## src/rtl/uart_inst_loader_if.sv

```systemverilog
// Instruction conduit between the UART loader (master) and the core's
// external-instruction port (slave).
interface uart_inst_loader_if;
  logic [31:0] ex_inst;
  logic        inst_valid;
  logic        inst_ready;

  modport master (output ex_inst, output inst_valid, input inst_ready);
  modport slave  (input ex_inst, input inst_valid, output inst_ready);
endinterface

```

## src/rtl/uart_inst_loader.sv

```systemverilog
// UART receiver packing little-endian bytes into 32-bit instruction words behind a small FIFO.
// Define UART_INST_LOADER_PARITY_EN for 8E1 framing with a sticky parity_err output.
module uart_inst_loader #(
  parameter int unsigned CLK_HZ     = 50_000_000,
  parameter int unsigned BAUD       = 115_200,
  parameter int unsigned FIFO_DEPTH = 4,
  parameter int unsigned IDLE_BYTES = 2
) (
  input  logic                 clk_riscv,
  input  logic                 rst_in,
  input  logic                 uart_rx,
  uart_inst_loader_if.master   ex_if,
  output logic                 frame_err,
  output logic                 overrun,
`ifdef UART_INST_LOADER_PARITY_EN
  output logic                 parity_err,
`endif
  input  logic                 err_clr
);

  localparam int unsigned DIV    = CLK_HZ / BAUD;
  localparam int unsigned HALF   = DIV / 2;
  localparam int unsigned CNT_W  = (DIV > 1) ? $clog2(DIV) : 1;
  localparam int unsigned TO_CYC = IDLE_BYTES * 10 * DIV;
  localparam int unsigned TO_W   = $clog2(TO_CYC + 1);
  localparam int unsigned PTR_W  = (FIFO_DEPTH > 1) ? $clog2(FIFO_DEPTH) : 1;
  localparam int unsigned OCC_W  = $clog2(FIFO_DEPTH + 1);

`ifdef UART_INST_LOADER_PARITY_EN
  typedef enum logic [2:0] {S_IDLE, S_START, S_DATA, S_PARITY, S_STOP} state_e;
`else
  typedef enum logic [2:0] {S_IDLE, S_START, S_DATA, S_STOP} state_e;
`endif

  state_e             state_q, state_d;
  logic [CNT_W-1:0]   cnt_q, cnt_d;
  logic [2:0]         bit_idx_q, bit_idx_d;
  logic [7:0]         shift_q, shift_d;
  logic [1:0]         byte_idx_q, byte_idx_d;
  logic [23:0]        word_q, word_d;
  logic [TO_W-1:0]    to_cnt_q, to_cnt_d;
  logic               rx_meta_q, rx_sync_q, rx_prev_q;
  logic               fall_c, byte_ok_c, push_c, frame_set_c;
  logic [31:0]        push_word_c;

  logic [31:0]        mem_q [FIFO_DEPTH];
  logic [PTR_W-1:0]   rd_ptr_q, rd_ptr_d, wr_ptr_q, wr_ptr_d;
  logic [OCC_W-1:0]   occ_q, occ_d, occ_left_c;
  logic               pop_c, push_ok_c, ovr_set_c;
  logic [31:0]        ex_inst_q, ex_inst_d;
  logic               inst_valid_q, inst_valid_d;
  logic               frame_err_q, overrun_q;
`ifdef UART_INST_LOADER_PARITY_EN
  logic               parity_bad_q, parity_bad_d, parity_set_c, parity_err_q;
`endif

  // Two-flop synchronizer plus one history flop for start-edge detection; idles high.
  always_ff @(posedge clk_riscv or negedge rst_in) begin
    if (!rst_in) begin
      rx_meta_q <= 1'b1;
      rx_sync_q <= 1'b1;
      rx_prev_q <= 1'b1;
    end else begin
      rx_meta_q <= uart_rx;
      rx_sync_q <= rx_meta_q;
      rx_prev_q <= rx_sync_q;
    end
  end

  assign fall_c      = rx_prev_q & ~rx_sync_q;
  assign push_word_c = {shift_q, word_q};

  // Receive FSM, word assembly and idle-line timeout.
  always_comb begin
    state_d     = state_q;
    cnt_d       = cnt_q + CNT_W'(1);
    bit_idx_d   = bit_idx_q;
    shift_d     = shift_q;
    byte_idx_d  = byte_idx_q;
    word_d      = word_q;
    to_cnt_d    = '0;
    byte_ok_c   = 1'b0;
    push_c      = 1'b0;
    frame_set_c = 1'b0;
`ifdef UART_INST_LOADER_PARITY_EN
    parity_bad_d = parity_bad_q;
    parity_set_c = 1'b0;
`endif
    case (state_q)
      S_IDLE: begin
        cnt_d = '0;
        if (fall_c) begin
          state_d = S_START;
        end else if (byte_idx_q != 2'd0 && rx_sync_q) begin
          if (to_cnt_q == TO_W'(TO_CYC - 1)) byte_idx_d = 2'd0;
          else                               to_cnt_d   = to_cnt_q + TO_W'(1);
        end
      end
      S_START: begin
        if (cnt_q == CNT_W'(HALF - 1)) begin
          cnt_d     = '0;
          bit_idx_d = 3'd0;
          state_d   = rx_sync_q ? S_IDLE : S_DATA;
        end
      end
      S_DATA: begin
        if (cnt_q == CNT_W'(DIV - 1)) begin
          cnt_d     = '0;
          shift_d   = {rx_sync_q, shift_q[7:1]};
          bit_idx_d = bit_idx_q + 3'd1;
`ifdef UART_INST_LOADER_PARITY_EN
          if (bit_idx_q == 3'd7) state_d = S_PARITY;
`else
          if (bit_idx_q == 3'd7) state_d = S_STOP;
`endif
        end
      end
`ifdef UART_INST_LOADER_PARITY_EN
      S_PARITY: begin
        if (cnt_q == CNT_W'(DIV - 1)) begin
          cnt_d        = '0;
          parity_bad_d = rx_sync_q ^ (^shift_q);
          parity_set_c = parity_bad_d;
          state_d      = S_STOP;
        end
      end
`endif
      S_STOP: begin
        if (cnt_q == CNT_W'(DIV - 1)) begin
          cnt_d   = '0;
          state_d = S_IDLE;
          if (!rx_sync_q) frame_set_c = 1'b1;
`ifdef UART_INST_LOADER_PARITY_EN
          else if (!parity_bad_q) byte_ok_c = 1'b1;
`else
          else byte_ok_c = 1'b1;
`endif
        end
      end
      default: state_d = S_IDLE;
    endcase

    if (byte_ok_c) begin
      byte_idx_d = byte_idx_q + 2'd1;
      case (byte_idx_q)
        2'd0:    word_d[7:0]   = shift_q;
        2'd1:    word_d[15:8]  = shift_q;
        2'd2:    word_d[23:16] = shift_q;
        default: push_c        = 1'b1;
      endcase
    end
  end

  // FIFO bookkeeping; a pop frees the slot before a same-cycle push is judged.
  always_comb begin
    pop_c        = inst_valid_q & ex_if.inst_ready;
    push_ok_c    = push_c & ((occ_q != OCC_W'(FIFO_DEPTH)) | pop_c);
    ovr_set_c    = push_c & ~push_ok_c;
    rd_ptr_d     = rd_ptr_q + PTR_W'(pop_c);
    wr_ptr_d     = wr_ptr_q + PTR_W'(push_ok_c);
    occ_left_c   = occ_q - OCC_W'(pop_c);
    occ_d        = occ_left_c + OCC_W'(push_ok_c);
    inst_valid_d = (occ_d != '0);
    ex_inst_d    = ex_inst_q;
    if (occ_d != '0) ex_inst_d = (occ_left_c == '0) ? push_word_c : mem_q[rd_ptr_d];
  end

  always_ff @(posedge clk_riscv or negedge rst_in) begin
    if (!rst_in) begin
      state_q      <= S_IDLE;
      cnt_q        <= '0;
      bit_idx_q    <= '0;
      shift_q      <= '0;
      byte_idx_q   <= '0;
      word_q       <= '0;
      to_cnt_q     <= '0;
      rd_ptr_q     <= '0;
      wr_ptr_q     <= '0;
      occ_q        <= '0;
      ex_inst_q    <= '0;
      inst_valid_q <= 1'b0;
      frame_err_q  <= 1'b0;
      overrun_q    <= 1'b0;
    end else begin
      state_q      <= state_d;
      cnt_q        <= cnt_d;
      bit_idx_q    <= bit_idx_d;
      shift_q      <= shift_d;
      byte_idx_q   <= byte_idx_d;
      word_q       <= word_d;
      to_cnt_q     <= to_cnt_d;
      rd_ptr_q     <= rd_ptr_d;
      wr_ptr_q     <= wr_ptr_d;
      occ_q        <= occ_d;
      ex_inst_q    <= ex_inst_d;
      inst_valid_q <= inst_valid_d;
      frame_err_q  <= frame_set_c | (frame_err_q & ~err_clr);
      overrun_q    <= ovr_set_c | (overrun_q & ~err_clr);
    end
  end

`ifdef UART_INST_LOADER_PARITY_EN
  always_ff @(posedge clk_riscv or negedge rst_in) begin
    if (!rst_in) begin
      parity_bad_q <= 1'b0;
      parity_err_q <= 1'b0;
    end else begin
      parity_bad_q <= parity_bad_d;
      parity_err_q <= parity_set_c | (parity_err_q & ~err_clr);
    end
  end

  assign parity_err = parity_err_q;
`endif

  // Word storage carries no reset; only occupied slots are ever read.
  always_ff @(posedge clk_riscv) begin
    if (push_ok_c) mem_q[wr_ptr_q] <= push_word_c;
  end

  assign ex_if.ex_inst    = ex_inst_q;
  assign ex_if.inst_valid = inst_valid_q;
  assign frame_err        = frame_err_q;
  assign overrun          = overrun_q;

endmodule

```

## src/flat_wrapper.sv

```systemverilog
// flat-port wrapper written by rule: the top's interface ports become plain ports
module uart_inst_loader_flat 
#(
  parameter int unsigned CLK_HZ     = 50_000_000,
  parameter int unsigned BAUD       = 115_200,
  parameter int unsigned FIFO_DEPTH = 4,
  parameter int unsigned IDLE_BYTES = 2
)
  (clk_riscv, rst_in, uart_rx, frame_err, overrun, err_clr, ex_if_ex_inst, ex_if_inst_valid, ex_if_inst_ready);
  uart_inst_loader_if ex_if_i ();
  input  logic clk_riscv;
  input  logic rst_in;
  input  logic uart_rx;
  output logic frame_err;
  output logic overrun;
  input  logic err_clr;
  output wire logic [$bits(ex_if_i.ex_inst)-1:0] ex_if_ex_inst;
  output wire logic [$bits(ex_if_i.inst_valid)-1:0] ex_if_inst_valid;
  input wire logic [$bits(ex_if_i.inst_ready)-1:0] ex_if_inst_ready;
  assign ex_if_ex_inst = ex_if_i.ex_inst;
  assign ex_if_inst_valid = ex_if_i.inst_valid;
  assign ex_if_i.inst_ready = ex_if_inst_ready;
  uart_inst_loader #(.CLK_HZ(CLK_HZ), .BAUD(BAUD), .FIFO_DEPTH(FIFO_DEPTH), .IDLE_BYTES(IDLE_BYTES)) u_core (.clk_riscv(clk_riscv), .rst_in(rst_in), .uart_rx(uart_rx), .ex_if(ex_if_i), .frame_err(frame_err), .overrun(overrun), .err_clr(err_clr));
endmodule
```

## config.mk

```make
export PLATFORM = asap7
export DESIGN_NAME = uart_inst_loader_flat
export DESIGN_NICKNAME = d
export VERILOG_FILES = /design/src/rtl/uart_inst_loader_if.sv /design/src/rtl/uart_inst_loader.sv /design/src/flat_wrapper.sv
export SDC_FILE = /design/constraint.sdc
export NUM_CORES = 1
export LEC_CHECK = 0
export BUFFER_PORTS_ARGS = -buffer_cell BUFx2_ASAP7_75t_R
export CAP_MARGIN = 20
export CORE_MARGIN = 1
export CORE_UTILIZATION = 25
export CORNER = BC
export DETAILED_ROUTE_END_ITERATION = 10
export PLACE_DENSITY = 0.46
export SYNTH_ARGS = -nofsm -noshare
export SYNTH_HDL_FRONTEND = slang
export SYNTH_SLANG_ARGS = --single-unit
```

## constraint.sdc

```tcl
# times in ps, capacitances in fF
create_clock -name clk_riscv -period 355 [get_ports clk_riscv]
set_input_delay 17.75 -clock clk_riscv [delete_from_list [all_inputs] [get_ports clk_riscv]]
set_output_delay 17.75 -clock clk_riscv [all_outputs]
set_load 1 [all_outputs]
```

==> results of run 1 <==
## critical path: cells and delay by family, from the launching register on
family	cells	cell delay, ps
and+or+nand+nor	5	165
DFF	1	54
AOI/OAI and AO/OA	1	9
buffers and inverters	1	32
## through the flow
stage / power, W / util / instance area [um2] / hold slack (ps)
after floorplan: 0.001835 / - / 175.7 / -8.042
after global placement: 0.002003 / 0.2648 / 179.0 / 18.82
after detailed placement: 0.002006 / 0.2648 / 179.0 / 18.94
after CTS: 0.002813 / 0.2750 / 185.9 / 3.289
after global routing: 0.002885 / 0.2750 / 185.9 / 5.274
final: 0.002786 / 0.2750 / 185.9 / 2.281
## layout by cell type, fill, tap and decap left out, types with 34 or more instances in the layout
master       Yosys  layout
TIEHIx1          1     107
AND2x2         190     190
AND4x1          34      34
OA21x2          90      90
AOI21x1        161     161
BUFx2          104      55
AND3x1          38      38
DFFASRHQNx1    107     107
DFFHQNx1       128     128
INVx1           57      57
## routing by layer
layer	routed length, um	part of all wire	vias up
M7	0	0	-
M6	0	0	0
M5	62	0.015	0
M4	213	0.053	52
M3	1962	0.48	389
M2	1813	0.45	6599
M1	-	-	4112
## logic make-up (layout without fill, tap and decap cells)
group	after synthesis	count (layout)
AOI/OAI and AO/OA	393	393
xor gates and xnor gates	9	9
buffers and inverters	179	167
DFF	235	235
other	1	107
and+or+nand+nor	358	358
## area by class of cell
type                       count  area (um2)  share of cell area
clock buffer                  23       5.482             0.02949
clock inverter                 3      0.5832            0.003137
inverter                      59       2.610             0.01404
multi-input combinational    760       80.99              0.4356
sequential                   235       77.89              0.4189
tap                          241       7.028             0.03780
tie                          107       4.680             0.02517
timing repair buffer          82       6.663             0.03584
## sequential cells by signal, summed over array words and instances (netlist names), 2 cells and up
name / count
u_core.bit_idx_q: 3
u_core.byte_idx_q: 2
u_core.cnt_q: 9
u_core.ex_if.ex_inst: 32
u_core.mem_q: 128
u_core.occ_q: 3
u_core.rd_ptr_q: 2
u_core.shift_q: 8
u_core.state_q: 2
u_core.to_cnt_q: 14
u_core.word_q: 24
u_core.wr_ptr_q: 2
## what timing repair did
action | in CTS | in global routing
setup buffers | 0 | 0
endpoints found under the hold margin | 42 | 0
hold buffers | 12 | 0
## how the worst max path moves through the flow
stage / end / startpoint
6_report: u_core.mem_q[1][0] / u_core.cnt_q[4]
5_1_grt: u_core.mem_q[1][11] / u_core.cnt_q[4]
4_1_cts: u_core.mem_q[1][0] / u_core.cnt_q[4]
3_5_place_dp: u_core.mem_q[1][13] / u_core.cnt_q[4]
3_3_place_gp: u_core.mem_q[1][13] / u_core.cnt_q[4]
2_1_floorplan: u_core.ex_if.ex_inst[12] / u_core.cnt_q[4]
## power groups by stage
stage               sequential [W]  clock, W  combinational, W
CTS                        0.00108  0.000829          0.000905
global route               0.00108  0.000856          0.000946
finish                     0.00108  0.000812          0.000897
detailed placement         0.00111         0          0.000900
floorplan                  0.00107         0          0.000760
global placement           0.00111         0          0.000898
==> summary.txt, run 1 <==
CTS
  • Later-pin clock latency in the skew report: 65 ps
  • TritonCTS clock tree: done
  • Clk root buf: BUFx8
  • CTS sink cnt: 235
  • TritonCTS buffer count: 15
  • Htree depth: 1
  • Post-CTS sizing: 0
  • Max Buffers Root-to-Sink: 3
  • Clock-pin slew on the worst setup and hold paths: 16 ps

Routing
  • Pre-antenna DRT Iters: 4
  • Routed Wire Length: 4052 um
  • DRC: 0
  • Starting DRC count in detailed routing: 328
  • Routed Antenna Nets: 0
  • Drt wl/cell: 2.683 um
  • Vias post-DR: 11.15k
  • Vias per std cell: 7.385

Timing
  • RSZ-0062 raised after global routing: false
  • Final hold vios: 0
  • Final setup viols: 0
  • Worst-Margin Slew: 157.0 ps
  • Min cycle time layout: 288.0 ps
  • Period utilisation layout: 0.8113
  • Worst Skew: 6.047 ps
  • Slew headroom: 0.5094
  • Slew Viols, Final: 0
  • Final TNS setup: 0 ps
  • Fmax: 3.472 GHz
  • Final WS setup: 66.98 ps

Setup path
  • Crit end category: register
  • Worst Reg-to-Reg Cells: 7
  • Startpoint types: register
  • R2r startpoint: u_core.cnt_q[4]
  • Worst EP required: 406 ps
  • CP cell instances: OR2x2 -> OR5x1 -> OR5x1 -> OR3x1 -> BUFx3 -> AND2x2 -> AOI21x1
  • Arr. time, crit path: 339 ps
  • Reg-to-reg endpoint: u_core.mem_q[1][0]
  • Slowest-stage cell, CP: DFFASRHQNx1
  • R2r setup slk: 67 ps
  • Crit-path max cell delay: 54 ps
  • Crit-path most repeated cell: OR5x1
  • Worst Path Max Fanout: 28
  • Crit path kind: register to register

Yosys
  • XOR/XNOR Fraction of Synth Area: 0.008438
  • Top-count cell post-synth: AND2x2
  • Simple-gate share of the synthesized area: 0.1905
  • Avg Cell Area, Syn: 0.1456 um2
  • Synth area leaders: DFFASRHQNx1, DFFHQNx1, AOI21x1
  • Most frequent cells after synthesis: AND2x2, AOI21x1, DFFHQNx1
  • Seq/Total Area, Yosys: 0.4553
  • Post-synthesis adder-cell area fraction: 0
  • Main combinational cell family by area after synthesis: compound AO/OA/AOI/OAI gates
  • Async set-reset flop share out of synthesis: 0.4553
  • Yosys reg bits: 235
  • Top FF cell, synth: DFFHQNx1
  • Leading area contributor after synthesis: DFFASRHQNx1
  • Syn Inst Count: 1175
  • Synth unique cells: 41
  • Share of the synthesized area in the top cell type: 0.2371
  • Yosys Warn Count: 1
  • Post-Syn Area: 171.1 um2
  • Compound-Gate Fraction of Synth Area: 0.2745

Global routing
  • GR Layer Usage M4: 0.01113
  • Gr ovfl total: 0
  • All-Layer GR Usage: 0.06074
  • First-pass GRT wire length: 6105 um
  • M3 Use GR: 0.1223
  • Largest net degree at the start of global routing: 51
  • Busiest grt layer: M2
  • M2 global-route usage: 0.1539
  • Vias in the first global route: 10.19k

Cells and area
  • Post-Layout Cell Count: 1510
  • Share of layout cells above drive strength 1: 0.3499
  • Final net count: 1265
  • # fillers: 3008
  • # diodes: 0
  • Area growth, synth to finish: 8.685%

Power and ir drop
  • Combinational share of power: 0.322
  • IR drop worst, VDD: 0.004517 V
  • Leakage: 109.9 nW
  • Clock Power Share: 0.291
  • Net Sw Power: 0.0009448 W
  • Sequential fraction of design power: 0.387
  • Switch share: 0.3391
  • Internal Power: 0.001841 W
  • Pwr dens: 14980 mW/mm2

Flow run
  • Maxcap violations: 0

Placement
  • I/O Buffers: 39
  • Setup WS pre-CTS: 74.61 ps
  • Hpwl dp: 2548 um
  • Post-Place Cells: 1472
  • GP Congestion: 0.5441

Die
  • DIE HEIGHT: 28.16 um
  • Initial Utilization: 0.2530
  • Die X: 28.16 um
  • FP Rows: 96
  • Core ar.: 676.0 um2
  • Ports: 40
  • Die ar.: 792.9 um2

Run status
  • Outcome: complete, no violations

Min path
  • Type of the worst min-delay path: input port to asynchronous set/reset pin
Note: power is estimated with default switching activity, not from simulation.
==> run 2, diff against run 1 <==
Settings changed: PLACE_DENSITY 0.46 to 0.48.
Clock period 355 ps to 250 ps, I/O delays scaled along.
==> run 2 against run 1 <==
  * First-iteration DRC count decreased by 2.1%
  * Flip-flop and latch count did not move
  * Utilization rose by 0.97 points
  * Register-to-register slack got worse by 65 ps
  * Clock power rose by 45%
  * Critical path type unchanged
==> summary.txt, run 2 (synthesized netlist as in run 1, its figures left out) <==
CTS
  • Clock-pin slew on the worst setup and hold paths: 14 ps
  • Max Buffers Root-to-Sink: 3
  • TritonCTS clock tree: done
  • TritonCTS buffer count: 15
  • CTS sink cnt: 235
  • Later-pin clock latency in the skew report: 65 ps
  • Clk root buf: BUFx8
  • Htree depth: 1

Global routing
  • Gr ovfl total: 0
  • M2 global-route usage: 0.1532
  • Largest net degree at the start of global routing: 42
  • Busiest grt layer: M2
  • First-pass GRT wire length: 6196 um
  • Vias in the first global route: 10.33k
  • All-Layer GR Usage: 0.06190
  • GR Layer Usage M4: 0.01036
  • M3 Use GR: 0.1284

Cells and area
  • Final Util: 0.2847
  • Commonest non-fill, non-tap cell in the layout: AND2x2
  • Most frequent cells in the layout: AND2x2, AOI21x1, DFFHQNx1
  • # diodes: 0
  • Area growth, synth to finish: 12.53%
  • Max FFs per register: 128
  • Share of layout cells above drive strength 1: 0.3792
  • Final net count: 1320
  • Largest reg by FF count: u_core.mem_q
  • Post-Layout Cell Count: 1565
  • # fillers: 3080

Die
  • FP Rows: 96
  • Ports: 40
  • Die X: 28.16 um
  • Initial Utilization: 0.2530
  • Core ar.: 676.0 um2
  • DIE HEIGHT: 28.16 um
  • Die ar.: 792.9 um2

Routing
  • Routed Antenna Nets: 0
  • Vias per std cell: 7.249
  • Vias post-DR: 11.34k
  • Pre-antenna DRT Iters: 4
  • Starting DRC count in detailed routing: 321
  • DRC: 0
  • Routed Wire Length: 4160 um
  • Drt wl/cell: 2.658 um

Setup path
  • CP cell instances: OR2x2 -> OR5x1 -> OR5x1 -> OR3x2 -> BUFx4f -> AND2x2 -> AOI21x1
  • Worst EP required: 300 ps
  • Startpoint types: register
  • Crit-path max cell delay: 47 ps
  • Arr. time, crit path: 298 ps
  • Crit end category: register
  • Slowest-stage cell, CP: OR5x1
  • Crit path kind: register to register
  • Worst Path Max Fanout: 10
  • Crit-path most repeated cell: OR5x1

Flow run
  • Maxcap violations: 0

Placement
  • GP Congestion: 0.5509
  • Post-Place Cells: 1518
  • Hpwl dp: 2801 um
  • I/O Buffers: 39

Timing
  • Final hold slack: 1.573 ps
  • Min cycle time layout: 248.2 ps
  • Final TNS setup: 0 ps
  • Worst Skew: 7.013 ps
  • Fmax: 4.029 GHz
  • Slew Viols, Final: 0
  • Final hold vios: 0
  • Slew headroom: 0.6493
  • Period utilisation layout: 0.9929
  • Worst-Margin Slew: 112.2 ps
  • RSZ-0062 raised after global routing: true
  • Final setup viols: 0

Run status
  • Outcome: complete, no violations

Power and ir drop
  • Pwr dens: 21090 mW/mm2
  • Leakage: 119.4 nW
  • Tot Pwr: 0.004060 W
  • IR drop worst, VDD: 0.009079 V

Min path
  • Type of the worst min-delay path: input port to asynchronous set/reset pin
## run 2: path summary, 6_finish.rpt
path,slack [ps],from,endpoint,cells past startpoint
max,2,u_core.cnt_q[5],u_core.mem_q[0][31],7
min,2,rst_in,u_core.word_q[20],5
min in group clk_riscv,3,ex_if_inst_ready,u_core.overrun,4
max in group asynchronous,166,rst_in,u_core.rx_prev_q,7
min reg2reg,31,u_core.rx_meta_q,u_core.rx_sync_q,1
max reg2reg,2,u_core.cnt_q[5],u_core.mem_q[0][31],7
## run 2: layer usage
metal  routed length [um]  vias up  share of wire
M7                      0        -              0
M6                      0        0              0
M5                     67        0          0.016
M4                    262       55          0.063
M3                   2063      483           0.50
M2                   1766     6584           0.42
M1                      -     4222              -
## run 2: what timing repair did
action / 4_1_cts / 5_1_grt
setup buffers: 0 / 5
cloned: 0 / 1
pin swaps: 0 / 5
endpoints found under the setup margin: 14 / 31
endpoints found under the hold margin: 101 / 0
gates resized for setup: 2 / 11
hold buffers: 15 / 0
## run 2: through the flow
stage | setup WS, ps | instance area [um2]
after floorplan | 1.652 | 175.7
after global placement | 6.252 | 184.0
after detailed placement | 2.990 | 184.0
after CTS | 2.039 | 191.6
after global routing | -4.301 | 192.5
final | 1.774 | 192.5
## run 2: final cells by class
cell class	instances	area, um2	area share
Clock buffer	22	5.555	0.02886
Clock inverter	4	0.7144	0.003711
Inverter	59	2.610	0.01356
Multi-Input combinational cell	760	81.52	0.4235
Sequential cell	235	77.89	0.4046
Tap cell	241	7.028	0.03651
Tie cell	107	4.680	0.02431
Timing Repair Buffer	137	12.51	0.06498
## run 2: where the power goes
part	switching (W)	internal, W
sequential	0.0000923	0.00141
combinational	0.000737	0.000642
clock	0.000546	0.000630
## run 2: critical path, delay by kind of cell (launching register included)
kind	cells	cell delay [ps]
and+or+nand+nor	5	157
buffers and inverters	1	22
DFF	1	43
AOI/OAI and AO/OA	1	8
==> run 3, diff against run 2 <==
Settings changed: CELL_PAD_IN_SITES_DETAIL_PLACEMENT set to 1, CELL_PAD_IN_SITES_GLOBAL_PLACEMENT set to 1, PLACE_DENSITY 0.48 to 0.54.
==> run 3 against run 2 <==
  * Register-to-register slack hardly changed
  * Final area is 0.29% lower
  * Cell count stayed put
  * Via count is 1.2% higher
  * Total power is 1.7% lower
  * Routed wire length is 3.5% higher
  * Setup slack better by 1.1 ps
  * Sequential power hardly changed
  * Utilization is 0.082 points lower
  * First-iteration DRC count is 36% lower
  * Critical path depth stayed put
  * Global-route usage is 0.23 points higher
  * Largest cell class unchanged
  * Largest power group unchanged
==> summary.txt, run 3 (synthesized netlist as in run 1, its figures left out) <==
Run status
  • Outcome: complete, no violations

CTS
  • CTS sink cnt: 235
  • Max Buffers Root-to-Sink: 3
  • Htree depth: 1
  • TritonCTS buffer count: 15
  • Later-pin clock latency in the skew report: 64 ps
  • Clk root buf: BUFx8
  • Clock-pin slew on the worst setup and hold paths: 14 ps
  • TritonCTS clock tree: done

Cells and area
  • Commonest non-fill, non-tap cell in the layout: AND2x2
  • Area growth, synth to finish: 12.21%
  • Max FFs per register: 128
  • Share of layout cells above drive strength 1: 0.3792
  • Final net count: 1321
  • Post-Layout Cell Count: 1565
  • Design Area, Final: 191.9 um2
  • Most frequent cells in the layout: AND2x2, AOI21x1, DFFHQNx1
  • # diodes: 0
  • Largest reg by FF count: u_core.mem_q
  • Final Util: 0.2839

Timing
  • Final hold vios: 0
  • Fmax: 4.046 GHz
  • Worst-Margin Slew: 101.8 ps
  • Final setup viols: 0
  • Period utilisation layout: 0.9886
  • RSZ-0062 raised after global routing: true
  • Final hold slack: 4.009 ps
  • Slew Viols, Final: 0
  • Min cycle time layout: 247.1 ps
  • Slew headroom: 0.6819
  • Worst Skew: 5.415 ps
  • Final WS setup: 2.860 ps

Die
  • FP Rows: 96
  • Initial Utilization: 0.2530
  • DIE HEIGHT: 28.16 um
  • Ports: 40
  • Die X: 28.16 um
  • Die ar.: 792.9 um2
  • Core ar.: 676.0 um2

Setup path
  • Arr. time, crit path: 299 ps
  • Crit-path max cell delay: 44 ps
  • Worst EP required: 301 ps
  • Startpoint types: register
  • Worst Path Max Fanout: 14
  • Slowest-stage cell, CP: OR5x1
  • Crit path kind: register to register
  • CP bufs+invs: 1
  • Crit-path most repeated cell: OR5x1
  • Crit end category: register
  • Delay-heaviest family, CP: simple AND/OR/NAND/NOR gates
  • CP cell instances: OR2x2 -> OR5x1 -> OR5x1 -> OR3x2 -> BUFx6f -> AND2x2 -> AOI21x1

Global routing
  • Largest net degree at the start of global routing: 51
  • First-pass GRT wire length: 6382 um
  • Gr ovfl total: 0
  • All-Layer GR Usage: 0.06423
  • Vias in the first global route: 10.37k

Routing
  • Starting DRC count in detailed routing: 204
  • Drt wl/cell: 2.752 um
  • Routed Wire Length: 4307 um
  • Vias post-DR: 11.48k
  • DRC: 0
  • Pre-antenna DRT Iters: 3
  • Vias per std cell: 7.335
  • Routed Antenna Nets: 0

Power and ir drop
  • IR drop worst, VDD: 0.007099 V
  • Pwr dens: 20790 mW/mm2
  • Leakage: 119.1 nW

Placement
  • Cell Area, Placed: 184.2 um2
  • I/O Buffers: 39
  • GP Congestion: 0.5647
  • Post-Place Cells: 1519
  • Hpwl dp: 2866 um
  • Setup WS pre-CTS: 0.5369 ps

Flow run
  • Maxcap violations: 0

Min path
  • Type of the worst min-delay path: input port to register
==> run 3: area by class of cell <==
class,count,area (um2)
flip-flops and latches,235,77.89
inverters,59,2.610
tie cells,107,4.680
multi-input cells,760,81.60
fillers,3405,484.1
repair buffers,138,12.66
clock buffers,22,5.234
well taps,241,7.028
clock inverters,3,0.2479
==> run 3: what timing repair did <==
action	CTS	global route
hold endpoints to repair	72	0
setup endpoints to repair	17	155
gates cloned	0	1
setup buffers	2	3
pin swaps	2	6
gates resized for setup	1	11
hold buffers	15	0
==> run 3: final timing paths <==
kind                                           endpoint        startpoint  depth (start not counted)  slack [ps]
worst max-delay path                u_core.mem_q[2][10]   u_core.cnt_q[4]                          7           3
worst min-delay path                     u_core.overrun           err_clr                          6           4
worst max register to register      u_core.mem_q[2][10]   u_core.cnt_q[4]                          7           3
worst min register to register         u_core.rx_sync_q  u_core.rx_meta_q                          1          31
max in group asynchronous              u_core.rx_prev_q            rst_in                          5         183
min in group asynchronous       u_core.ex_if.ex_inst[9]            rst_in                          5           6
==> run 3: tightest hold or removal path, stage by stage <==
cell    delay (ps)
BUFx2           10
BUFx2           11
BUFx2           11
INVx1            5
BUFx2           13
AO22x1          16
==> run 3: metrics by stage <==
step,power (W),TNS [ps]
floorplan,0.002605,0
global placement,0.002921,0
detailed placement,0.002928,0
CTS,0.004016,0
global route,0.004124,-26.90
finish,0.003990,0
==> run 3: power by group <==
| part | switching, W | total [W] | leakage (nW) | internal [W] |
|---|---|---|---|---|
| registers | 0.0000920 | 0.00151 | 27.6 | 0.00141 |
| logic | 0.000746 | 0.00138 | 86.3 | 0.000636 |
| clock network | 0.000526 | 0.00110 | 5.22 | 0.000577 |
==> run 3: per-layer routing <==
metal | wire, um | global-route usage
M7 | 0 | 0
M6 | 0 | 0
M5 | 58 | 0.007331
M4 | 199 | 0.01046
M3 | 2132 | 0.1332
M2 | 1917 | 0.1602
